**config.mk**
```make
export PLATFORM = ihp-sg13g2
export DESIGN_NAME = base_parity_chk_stage
export DESIGN_NICKNAME = d
export VERILOG_FILES = /design/src/rtl/base_parity_pkg.sv /design/src/rtl/base_parity_chk.sv /design/src/rtl/base_parity_chk_stage.sv
export SDC_FILE = /design/constraint.sdc
export NUM_CORES = 1
export LEC_CHECK = 0
export BUFFER_PORTS_ARGS = -buffer_cell sg13g2_buf_4
export CORE_ASPECT_RATIO = 0.7
export CORE_MARGIN = 20
export CORE_UTILIZATION = 29
export CTS_BUF_LIST = sg13g2_buf_4 sg13g2_buf_8 sg13g2_buf_16
export DETAILED_ROUTE_END_ITERATION = 6
export MAX_ROUTING_LAYER = Metal4
export SYNTH_ARGS = -nofsm -noshare
export SYNTH_HDL_FRONTEND = slang
export SYNTH_SLANG_ARGS = --single-unit
```
**constraint.sdc**
```tcl
create_clock -name clk -period 1.99 [get_ports clk]
set_input_delay 0 -clock clk [delete_from_list [all_inputs] [get_ports clk]]
set_output_delay 0 -clock clk [all_outputs]
set_load 0.02 [all_outputs]
```
**src/rtl/base_parity_pkg.sv**
```systemverilog
`default_nettype none
// ============================================================================
// Module      : base_parity_pkg
// Description : Shared segmentation helpers for the parity generator/checker
//               pair. Segment k of a data word covers [seg_lo : seg_hi] in
//               ascending bit order.
// Revision    : 1.0 - initial release
// ============================================================================
package base_parity_pkg;

  // Bits per parity segment; the last segment absorbs any shortfall.
  function automatic int calc_wwidth(input int dw, input int pw);
    return (dw + pw - 1) / pw;
  endfunction

  // First data bit covered by segment k.
  function automatic int seg_lo(input int k, input int dw, input int pw);
    return k * calc_wwidth(dw, pw);
  endfunction

  // Last data bit covered by segment k; the final segment ends at dw-1.
  function automatic int seg_hi(input int k, input int dw, input int pw);
    if (k == pw - 1) begin
      return dw - 1;
    end
    return (k + 1) * calc_wwidth(dw, pw) - 1;
  endfunction

endpackage : base_parity_pkg
`default_nettype wire

```
**src/rtl/base_parity_chk.sv**
```systemverilog
`default_nettype none
// ============================================================================
// Module      : base_parity_chk
// Description : Combinational odd-parity checker. Produces one error bit per
//               segment; a segment is bad when its bits XOR its parity bit
//               give zero.
// Revision    : 1.0 - initial release
// ============================================================================
module base_parity_chk
  import base_parity_pkg::*;
#(
  parameter int dwidth = 64,
  parameter int pwidth = 8
) (
  input  logic [0:dwidth-1] data,
  input  logic [0:pwidth-1] parity,
  output logic [0:pwidth-1] perr
);

  localparam int wwidth = calc_wwidth(dwidth, pwidth);

  // The last segment must own at least one data bit.
  if ((pwidth - 1) * wwidth >= dwidth) begin : g_bad_cfg
    $error("base_parity_chk: last parity segment would be empty");
  end

  for (genvar k = 0; k < pwidth; k++) begin : g_seg
    localparam int lo = seg_lo(k, dwidth, pwidth);
    localparam int hi = seg_hi(k, dwidth, pwidth);
    // Odd parity holds when data XOR parity is 1; anything else is an error.
    assign perr[k] = ~((^data[lo:hi]) ^ parity[k]);
  end

endmodule : base_parity_chk
`default_nettype wire

```
**src/rtl/base_parity_chk_stage.sv**
```systemverilog
`default_nettype none
// ============================================================================
// Module      : base_parity_chk_stage
// Description : Registered valid/ready stage (output register + one skid
//               entry) that forwards data/parity unchanged, flags per-segment
//               parity errors with each beat and keeps a sticky error log.
// Revision    : 1.0 - initial release
// ============================================================================
module base_parity_chk_stage
  import base_parity_pkg::*;
#(
  parameter int dwidth = 64,
  parameter int pwidth = 8,
  parameter int cwidth = 8
) (
  input  logic              clk,
  input  logic              rst_n,
  input  logic              i_v,
  output logic              o_r,
  input  logic [0:dwidth-1] i_d,
  input  logic [0:pwidth-1] i_p,
  output logic              o_v,
  input  logic              i_r,
  output logic [0:dwidth-1] o_d,
  output logic [0:pwidth-1] o_p,
  output logic [0:pwidth-1] o_perr,
  input  logic              i_err_clr,
  output logic              o_err,
  output logic [0:pwidth-1] o_err_first,
  output logic [cwidth-1:0] o_err_cnt
);

  localparam logic [cwidth-1:0] cnt_max = {cwidth{1'b1}};

  logic [0:pwidth-1] in_perr;
  logic              accept;
  logic              take_out;
  logic              skid_full;
  logic              skid_full_nxt;
  logic              rdy;
  logic              out_v;
  logic [0:dwidth-1] out_d;
  logic [0:pwidth-1] out_p;
  logic [0:pwidth-1] out_perr;
  logic [0:dwidth-1] skid_d;
  logic [0:pwidth-1] skid_p;
  logic [0:pwidth-1] skid_perr;
  logic              err;
  logic [0:pwidth-1] err_first;
  logic [cwidth-1:0] err_cnt;

  // The check runs on the input so the stored mask travels with its beat.
  base_parity_chk #(
    .dwidth (dwidth),
    .pwidth (pwidth)
  ) u_chk (
    .data   (i_d),
    .parity (i_p),
    .perr   (in_perr)
  );

  // Handshake decode; output register can load when empty or draining.
  always_comb begin
    accept        = i_v & rdy;
    take_out      = ~out_v | i_r;
    skid_full_nxt = skid_full;
    if (take_out) begin
      skid_full_nxt = 1'b0;
    end else if (accept) begin
      skid_full_nxt = 1'b1;
    end
  end

  // Occupancy control; ready is a pure register so i_r never reaches o_r.
  always_ff @(posedge clk or negedge rst_n) begin
    if (!rst_n) begin
      out_v     <= 1'b0;
      skid_full <= 1'b0;
      rdy       <= 1'b0;
    end else begin
      if (take_out) begin
        out_v <= skid_full | accept;
      end
      skid_full <= skid_full_nxt;
      rdy       <= ~skid_full_nxt;
    end
  end

  // Beat storage: skid entry drains first to keep FIFO order.
  always_ff @(posedge clk or negedge rst_n) begin
    if (!rst_n) begin
      out_d     <= '0;
      out_p     <= '0;
      out_perr  <= '0;
      skid_d    <= '0;
      skid_p    <= '0;
      skid_perr <= '0;
    end else if (take_out) begin
      if (skid_full) begin
        out_d    <= skid_d;
        out_p    <= skid_p;
        out_perr <= skid_perr;
      end else if (accept) begin
        out_d    <= i_d;
        out_p    <= i_p;
        out_perr <= in_perr;
      end
    end else if (accept) begin
      skid_d    <= i_d;
      skid_p    <= i_p;
      skid_perr <= in_perr;
    end
  end

  // Sticky error log, updated on accept; a new error beats a clear pulse.
  always_ff @(posedge clk or negedge rst_n) begin
    if (!rst_n) begin
      err       <= 1'b0;
      err_first <= '0;
      err_cnt   <= '0;
    end else if (accept && (|in_perr)) begin
      if (!err || i_err_clr) begin
        err       <= 1'b1;
        err_first <= in_perr;
        err_cnt   <= cwidth'(1);
      end else if (err_cnt != cnt_max) begin
        err_cnt <= err_cnt + 1'b1;
      end
    end else if (i_err_clr) begin
      err       <= 1'b0;
      err_first <= '0;
      err_cnt   <= '0;
    end
  end

  assign o_r         = rdy;
  assign o_v         = out_v;
  assign o_d         = out_d;
  assign o_p         = out_p;
  assign o_perr      = out_perr;
  assign o_err       = err;
  assign o_err_first = err_first;
  assign o_err_cnt   = err_cnt;

endmodule : base_parity_chk_stage
`default_nettype wire

```
==> results of run 1 <==
-- where the power goes --
| group | switching [mW] | internal [mW] | total, mW |
|---|---|---|---|
| registers | 0.407 | 6.18 | 6.59 |
| logic | 1.20 | 1.26 | 2.47 |
| clock network | 1.20 | 2.40 | 3.61 |
-- per-stage QoR --
| step | cells | power (mW) | worst slack [ns] | cell area (um2) | hold WS (ns) |
|---|---|---|---|---|---|
| global placement | 1024 | 8.988 | 0.2761 | 18160 | 0.1698 |
| detailed placement | 1024 | 9.034 | 0.2443 | 18160 | 0.1712 |
| finish | 1161 | 12.66 | 0.2885 | 20970 | 0.1572 |
| global route | 1161 | 13.22 | 0.1498 | 20970 | 0.1254 |
| CTS | 1161 | 12.79 | 0.2844 | 20970 | 0.1277 |
| floorplan | 787 | 7.724 | 0.6881 | 15160 | 0.09701 |
-- path summary, 6_finish.rpt --
check | to | slack (ns) | depth (start not counted)
max in group asynchronous | o_perr[7] | 1.08 | 5
hold reg to reg | skid_perr[6] | 0.28 | 2
min in group asynchronous | o_d[51] | 0.36 | 3
setup reg to reg | o_err_cnt[3] | 0.56 | 6
setup / recovery | o_err_first[4] | 0.29 | 11
hold / removal | o_err_cnt[4] | 0.16 | 3
-- worst max-delay path, stage by stage --
cell and delay [ns]:
sg13g2_dlygate4sd3_1 0.36, sg13g2_buf_4 0.10, sg13g2_xnor2_1 0.14, sg13g2_xnor2_1 0.13, sg13g2_xnor2_1 0.12, sg13g2_xnor2_1 0.26
sg13g2_and4_1 0.23, sg13g2_a21oi_2 0.14, sg13g2_a21o_1 0.21, sg13g2_buf_1 0.13, sg13g2_mux2_1 0.14
-- per-layer routing --
layer / wire length [um] / up-vias / global-route usage, %
Metal1: - / 3533 / -
Metal2: 17510 / 3082 / 14.19
Metal3: 17270 / 39 / 11.52
Metal4: 214 / 0 / 0
Metal5: 0 / - / -
-- Yosys cell counts --
library cell       n
sg13g2_and4_1      3
sg13g2_nand2b_1    2
sg13g2_buf_4       2
sg13g2_nand2_1    23
sg13g2_or3_1       1
sg13g2_nor2_1     87
sg13g2_and2_1      2
sg13g2_inv_1      17
sg13g2_o21ai_1    30
sg13g2_mux2_1     86
sg13g2_a221oi_1    2
sg13g2_nand3_1     4
sg13g2_dfrbpq_1  180
sg13g2_a22oi_1     1
sg13g2_xor2_1     16
sg13g2_a21o_1      1
sg13g2_a21oi_2     1
sg13g2_buf_2       1
sg13g2_nand4_1     3
sg13g2_xnor2_1    48
sg13g2_nor3_1      2
sg13g2_nor2b_1    73
sg13g2_buf_1      48
sg13g2_a21oi_1   154
-- cell usage in the layout (no fill, tap or decap), types with 2 or more instances in the layout --
| cell type | Yosys | layout |
|---|---|---|
| sg13g2_xnor2_1 | 48 | 48 |
| sg13g2_inv_1 | 17 | 29 |
| sg13g2_nand2_1 | 23 | 23 |
| sg13g2_buf_8 | 0 | 33 |
| sg13g2_and4_1 | 3 | 3 |
| sg13g2_o21ai_1 | 30 | 30 |
| sg13g2_a221oi_1 | 2 | 2 |
| sg13g2_mux2_1 | 86 | 86 |
| sg13g2_nand2b_1 | 2 | 2 |
| sg13g2_nor3_1 | 2 | 2 |
| sg13g2_nand4_1 | 3 | 3 |
| sg13g2_dfrbpq_1 | 180 | 180 |
| sg13g2_and2_1 | 2 | 2 |
| sg13g2_buf_16 | 0 | 16 |
| sg13g2_dlygate4sd3_1 | 0 | 76 |
| sg13g2_xor2_1 | 16 | 16 |
| sg13g2_buf_4 | 2 | 177 |
| sg13g2_nand3_1 | 4 | 4 |
| sg13g2_buf_2 | 1 | 4 |
| sg13g2_buf_1 | 48 | 107 |
| sg13g2_nor2b_1 | 73 | 73 |
| sg13g2_nor2_1 | 87 | 87 |
| sg13g2_a21oi_1 | 154 | 154 |
-- flip-flops by register name, summed over array words and instances, names as in the netlist --
signal,flops
skid_full,1
o_p,8
skid_d,64
skid_perr,8
o_err_first,8
o_r,1
skid_p,8
o_err,1
o_d,64
o_perr,8
o_err_cnt,8
o_v,1
-- final cells by class --
| class | count | area [um2] |
|---|---|---|
| fill | 2997 | 29620 |
| sequential | 180 | 8818 |
| multi-input combinational | 539 | 5866 |
| timing repair buffer | 364 | 4623 |
| clock buffer | 49 | 1504 |
| inverter | 17 | 92.53 |
| clock inverter | 12 | 65.32 |
-- cell families after synthesis --
group                     Yosys count  synth area share [%]
muxes                              86                 10.29
buffers and inverters              68                 3.159
DFF                               180                 58.15
AOI/OAI and AO/OA                 189                 11.45
and+or+nand+nor                   200                 10.82
xor gates and xnor gates           64                 6.127
==> results.cfg, run 1 <==
[synthesis]
post_synth_instance_area_um2 = 15160
yosys.cell_types.count = 24
postSynthRegisterBits = 180
yosysWarningCount = 1
postSynthAreaPerCell_um2 = 19.27
netlist_instances = 787
synth_top_cell_area_share_pct = 58.15
postSynthNetCount = 864
synth.largest_area_cell = sg13g2_dfrbpq_1
synth.yosys.seq_area_share_pct = 58.15
synth_top_cells_by_area = sg13g2_dfrbpq_1 (58%), sg13g2_mux2_1 (10%), sg13g2_a21oi_1 (9.2%), sg13g2_xnor2_1 (4.6%), sg13g2_nor2b_1 (4.4%)

[timing]
fin_skew_ns = 0.005209
fin_tns_setup_ns = 0
max_slew.worst_pin.slew_ns = 0.3011
final_min_period_over_clock_period_pct = 85.50
timing_max_transition_violations_final = 0
slew_headroom_pct = 87.99
max_fanout_violation_count = 1
finalCriticalPeriod_ns = 1.701
rsz0062_at_grt = no
timing.final.setup_violations = 0
max_clock_freq_ghz = 0.5877
hold_violations = 0

[die]
tapcell_count = 0
die_height_um = 231.3
initial_core_util_pct = 29.97
dieWidth_um = 313.3
floorplan.io_pins = 176
number_of_cell_rows = 49
design.die.area_um2 = 72470
area_of_the_core_region_um2 = 50590

[drt]
routed_via_density = 5.731
drt-wirelength-per-cell_um = 30.14
route.vias.total = 6654
post-route-drc-count = 0
ant_nets = 0
drtIter0Drc = 235
postRouteWirelength_um = 34990
drt_pre_antenna_iters = 4

[critical_path]
worstSetupPathType = input pin to flip-flop
critPathMaxFanout = 8
worstPathArrival_ns = 1.96
cp-startpoint = i_d[49]
cp.required_ns = 2.25
crit-reg2reg-launch = o_err_cnt[0]
critPathLaunchType = input pin
timing.critical_path.to_type = flip-flop

[clock_tree]
cts-buffers-inserted = 49
clk_pin_slew_worst_paths_ns = 0.03
root_buffer = sg13g2_buf_8
cts_hold_repair.buffers = 76
post_cts.resized_instances = 0
cts_post_setup_buffers_inserted = 0
cts.htree.levels = 5
tritoncts_num_sinks = 180
clkLatencyLatePin_ns = 0.37
tritoncts = done
cts.path.max_buffers = 3

[power_and_ir_drop]
powerDensity_nw_per_um2 = 603.8
vdd.ir_drop.worst_mv = 7.435
total_leakage_power_nw = 2033

[global_routing]
grt_start_max_net_pins = 17
grt_use_total_pct = 8.801
grt_overflow_total = 0
grt_antenna_before_repair = 0
wire_length_of_the_first_global_routing_pass_um = 53050
first_global_vias = 7336

[placed_design]
dp_hpwl_um = 26710
gpl.final_weighted_congestion = 0.6844
portBuffers = 175

[status]
violations = max-fanout violations
outcome = finished, violations left

[cells_and_area]
fraction_of_final_layout_cells_sized_beyond_drive_strength_1_pct = 19.90
utilization_pct = 41.45
diodes = 0
areaGrowthSynthToFinish_pct = 38.29
design.final.nets = 1228

[run]
cap_violations = 0

[min_path]
holdCritPathClass = input pin to flip-flop
worst_hold_startpoint = i_err_clr
(Power assumes the default switching activity.)
==> run 2, diff against run 1 <==
CORE_ASPECT_RATIO = 0.8   (was 0.7)
==> run 2 against run 1 <==
Against the previous run: the run still ends with max-fanout violations unresolved; critical path depth rose by 1; fmax rose by 2.3%; clock-buffer cell count did not move; routed wire length fell by 1.6%; sequential share of layout area barely moved; sequential cell count did not move; cell area barely moved; critical path type unchanged.
==> results.cfg, run 2 (synthesis gave the netlist of run 1 again) <==
[status]
outcome = finished, violations left
violations = max-fanout violations

[min_path]
hold_path_depth = 3
timing.hold.worst_endpoint = o_err_cnt[3]
holdCritPathClass = input pin to flip-flop
worst_hold_startpoint = i_err_clr

[die]
design.die.area_um2 = 72290
number_of_cell_rows = 53
area_of_the_core_region_um2 = 51160
floorplan.io_pins = 176
initial_core_util_pct = 29.64
tapcell_count = 0
dieWidth_um = 295.7
die_height_um = 244.5

[critical_path]
rr_endpoint = o_d[0]
worst-path-stages = 12
most_used_cell_cp = sg13g2_xnor2_1
critPathTopFamily = buffers and inverters
path_buf_inv = 4
max_stage_delay_ns = 0.35
critPathMaxFanout = 8
crit-reg2reg-launch = skid_full
cp.required_ns = 2.24
critical_path.cell_chain = dlygate4sd3_1, buf_4, xnor2_1, xnor2_1, xnor2_1, xnor2_1, and4_1, a21oi_2, buf_1, buf_1, mux2_1, a21oi_1
worstSetupPathType = input pin to flip-flop
ff2ff_path_depth = 7
worstPathArrival_ns = 1.91
critPathLaunchType = input pin
timing.critical_path.to_type = flip-flop
timing.reg2reg.setup_slack_ns = 0.55
cp_slowest_cell = sg13g2_dlygate4sd3_1

[placed_design]
dp_hpwl_um = 26140
dpl_worst_slack_ns = 0.2903
gpl.final_weighted_congestion = 0.6937
placedCellCount = 1024
portBuffers = 175
placed_area_um2 = 18150

[drt]
post-route-drc-count = 0
drt_pre_antenna_iters = 4
drt-wirelength-per-cell_um = 29.65
metal4RoutedLength_um = 223
routed_via_density = 5.675
routedLengthmetal2_um = 17970
drtIter0Drc = 237
ant_nets = 0
route.vias.total = 6589
routed-wl-metal3_um = 16230
postRouteWirelength_um = 34420

[power_and_ir_drop]
finalPower_mw = 12.64
powerDensity_nw_per_um2 = 603.2
vdd.ir_drop.worst_mv = 5.491
total_leakage_power_nw = 2071

[global_routing]
grt_antenna_before_repair = 0
grt_use_total_pct = 8.792
first_global_vias = 7221
grt_start_max_net_pins = 17
wire_length_of_the_first_global_routing_pass_um = 52190
grt_overflow_total = 0

[timing]
timing_max_transition_violations_final = 0
timing.final.setup_violations = 0
final_min_period_over_clock_period_pct = 83.58
final.hold.worst_slack_ns = 0.1698
max_slew.worst_pin.slew_ns = 0.2695
hold_violations = 0
fin_skew_ns = 0.004995
max_clock_freq_ghz = 0.6013
setup_ws_ns = 0.3268
finalCriticalPeriod_ns = 1.663
slew_headroom_pct = 89.25
rsz0062_at_grt = no
max_fanout_violation_count = 1
fin_tns_setup_ns = 0

[cells_and_area]
mostFrequentLayoutCells = sg13g2_dfrbpq_1 (180), sg13g2_buf_4 (176), sg13g2_a21oi_1 (154)
design.final.nets = 1228
final_common_cell = sg13g2_dfrbpq_1
finalNonFillerCells = 1161
finish.instance_area_um2 = 20960
areaGrowthSynthToFinish_pct = 38.23
utilization_pct = 40.97
filler_cell_count = 3027
fraction_of_final_layout_cells_sized_beyond_drive_strength_1_pct = 19.72
diodes = 0

[clock_tree]
cts_post_setup_buffers_inserted = 0
cts.path.max_buffers = 3
clk_pin_slew_worst_paths_ns = 0.03
tritoncts_num_sinks = 180
tritoncts = done
cts-buffers-inserted = 49
clkLatencyLatePin_ns = 0.37
root_buffer = sg13g2_buf_8
cts.htree.levels = 5

[run]
cap_violations = 0
-- run 2: changes by cell type in the layout (fill, tap and decap cells not counted) --
| cell | before | now |
|---|---|---|
| sg13g2_buf_4 | 177 | 176 |
| sg13g2_buf_1 | 107 | 109 |
| sg13g2_buf_2 | 4 | 3 |
-- run 2: cell type report --
type | count | area (um2) | share of cell area (%)
sequential | 180 | 8818 | 42.07
clock inverter | 12 | 65.32 | 0.3116
multi-input combinational | 539 | 5866 | 27.99
inverter | 17 | 92.53 | 0.4415
clock buffer | 49 | 1504 | 7.176
timing repair buffer | 364 | 4614 | 22.01
-- run 2: worst max path at each step --
stage                            start      endpoint  slack [ns]
after floorplan           o_err_cnt[0]  o_err_cnt[3]        0.69
after global placement         i_d[27]  o_err_cnt[1]        0.33
after detailed placement       i_d[27]  o_err_cnt[1]        0.29
after CTS                      i_d[49]  o_err_cnt[1]        0.33
after global routing           i_d[48]  o_err_cnt[1]        0.22
final                          i_d[49]  o_err_cnt[1]        0.33
-- run 2: power breakdown --
group	switching (mW)	total, mW	internal, mW
clock	1.19	3.60	2.40
combinational	1.19	2.45	1.27
sequential	0.407	6.59	6.18
total	2.79	12.6	9.85
-- run 2: worst min-delay path, delay by kind of cell --
kind / cells / cell delay [ns]
AOI/OAI and AO/OA: 1 / 0.04
buffers and inverters: 2 / 0.47
-- run 2: per-layer routing --
layer / global-route usage [%] / vias to the layer above / share of wire [%]
Metal1: - / 3552 / -
Metal2: 14.83 / 2991 / 52
Metal3: 10.89 / 46 / 47
Metal4: 0 / 0 / 0.65
Metal5: - / - / 0
-- run 2: timing repair --
| action | CTS | global route |
|---|---|---|
| resized for setup | 0 | 0 |
| endpoints found under the hold margin | 160 | 0 |
| hold buffers | 76 | 0 |
==> run 3, diff against run 2 <==
clock period = 1.7 ns   (was 1.99 ns; I/O delays follow)
==> run 3 against run 2 <==
Against the previous run: the run still ends with max-fanout violations unresolved; sequential cell count unchanged; worst setup slack got worse by 0.11 ns; final cell count increased by 0.69%; register-to-register slack got worse by 0.24 ns; highest routed layer unchanged; utilization increased by 0.27 points; global-route usage about the same.
==> results.cfg, run 3 (synthesis gave the netlist of run 1 again) <==
[power_and_ir_drop]
intPower_mw = 11.57
vdd.ir_drop.worst_mv = 7.626
total_switching_power_mw = 3.274
power.share.combinational_pct = 19.6
seq_power_share_pct = 51.8
powerDensity_nw_per_um2 = 703.5
clock_power_share_pct = 28.6
total_leakage_power_nw = 2063
proportion_of_total_power_due_to_net_switching_pct = 22.06
finalPower_mw = 14.84

[cells_and_area]
final_common_cell = sg13g2_dfrbpq_1
design.final.nets = 1236
finalNonFillerCells = 1169
diodes = 0
fraction_of_final_layout_cells_sized_beyond_drive_strength_1_pct = 20.53
areaGrowthSynthToFinish_pct = 39.14
mostFrequentLayoutCells = sg13g2_dfrbpq_1 (180), sg13g2_buf_4 (179), sg13g2_a21oi_1 (154)

[drt]
postRouteWirelength_um = 34340
drtIter0Drc = 192
post-route-drc-count = 0
drt-wirelength-per-cell_um = 29.38
routed-wl-metal3_um = 16440
routed_via_density = 5.646
drt_pre_antenna_iters = 4
metal4RoutedLength_um = 141
route.vias.total = 6600
ant_nets = 0
routedLengthmetal2_um = 17760

[global_routing]
grt_start_max_net_pins = 17
grt_overflow_total = 0
grt_antenna_before_repair = 0
grt_use_total_pct = 8.838
wire_length_of_the_first_global_routing_pass_um = 52670
first_global_vias = 7390

[timing]
fin_tns_setup_ns = 0
final_min_period_over_clock_period_pct = 87.22
finalCriticalPeriod_ns = 1.483
timing_max_transition_violations_final = 0
max_slew.worst_pin.slew_ns = 0.3362
hold_violations = 0
timing.final.setup_violations = 0
rsz0062_at_grt = no
max_fanout_violation_count = 1
fin_skew_ns = 0.006670
max_clock_freq_ghz = 0.6744
slew_headroom_pct = 86.59

[placed_design]
dp_hpwl_um = 26130
portBuffers = 175
gpl.final_weighted_congestion = 0.6857
placedCellCount = 1030

[critical_path]
critPathLaunchType = input pin
timing.critical_path.to_type = flip-flop
ff2ff_path_depth = 7
worstSetupPathType = input pin to flip-flop
cp.required_ns = 1.93
worstPathArrival_ns = 1.72
critPathMaxFanout = 8

[die]
design.die.area_um2 = 72290
initial_core_util_pct = 29.64
dieWidth_um = 295.7
die_height_um = 244.5
tapcell_count = 0
area_of_the_core_region_um2 = 51160
floorplan.io_pins = 176
number_of_cell_rows = 53

[clock_tree]
cts.path.max_buffers = 3
cts-buffers-inserted = 49
tritoncts_num_sinks = 180
clkLatencyLatePin_ns = 0.38
tritoncts = done
cts.htree.levels = 5
clk_pin_slew_worst_paths_ns = 0.03
root_buffer = sg13g2_buf_8

[min_path]
hold_path_depth = 3
holdCritPathClass = input pin to flip-flop

[status]
violations = max-fanout violations
outcome = finished, violations left

[run]
cap_violations = 0
-- run 3: changes by cell type in the layout (fill, tap and decap cells not counted), sizes merged --
cell | previous run | this run
buf | 337 | 345
-- run 3: path summary, 6_finish.rpt --
kind	start	end	slack, ns
worst max-delay path	i_d[24]	o_err_cnt[6]	0.22
max in group asynchronous	rst_n	o_p[3]	0.83
worst min-delay path	i_err_clr	o_err_cnt[3]	0.18
worst min register to register	skid_perr[7]	skid_perr[7]	0.28
worst max register to register	skid_full	o_d[10]	0.31
min in group asynchronous	rst_n	o_d[41]	0.37
-- run 3: power by group through the flow --
stage	registers [mW]	clock network, mW	logic (mW)
floorplan	7.94	0	1.10
global placement	7.74	0	2.81
detailed placement	7.75	0	2.84
CTS	7.72	4.30	2.97
global route	7.81	4.49	3.21
finish	7.70	4.24	2.91
-- run 3: layout make-up --
type,instances,area [um2]
fill,3031,30060
sequential,180,8818
clock inverter,12,65.32
multi-input combinational,539,5866
timing repair buffer,372,4752
inverter,17,92.53
clock buffer,49,1504
-- run 3: stage by stage --
step	hold WS [ns]	utilization [%]	worst slack [ns]	instance area (um2)
final	0.1812	41.24	0.2172	21100
after global routing	0.1588	41.24	0.02988	21100
after CTS	0.1512	41.20	0.1262	21080
after detailed placement	0.1709	35.71	0.09058	18270
after global placement	0.1726	35.71	0.1169	18270
after floorplan	0.09701	-	0.3981	15160
-- run 3: repair_timing --
action / CTS / global route
endpoints found under the setup margin: 0 / 1
endpoints found under the hold margin: 160 / 0
resized for setup: 0 / 1
setup buffers: 0 / 2
hold buffers: 76 / 0
-- run 3: critical path: stages --
cell and delay [ns]:
sg13g2_dlygate4sd3_1 0.37, sg13g2_buf_4 0.09, sg13g2_xnor2_1 0.12, sg13g2_xnor2_1 0.12, sg13g2_xnor2_1 0.11, sg13g2_xnor2_1 0.15
sg13g2_and4_1 0.15, sg13g2_a21oi_2 0.10, sg13g2_buf_4 0.15, sg13g2_buf_2 0.11, sg13g2_nand4_1 0.11, sg13g2_a221oi_1 0.14
-- run 3: routing by layer --
metal   track usage (%)  share of wire, %  vias to the layer above
Metal5                -                 0                        -
Metal1                -                 -                     3566
Metal2            14.75                52                     3014
Metal4                0              0.41                        0
Metal3            11.06                48                       20
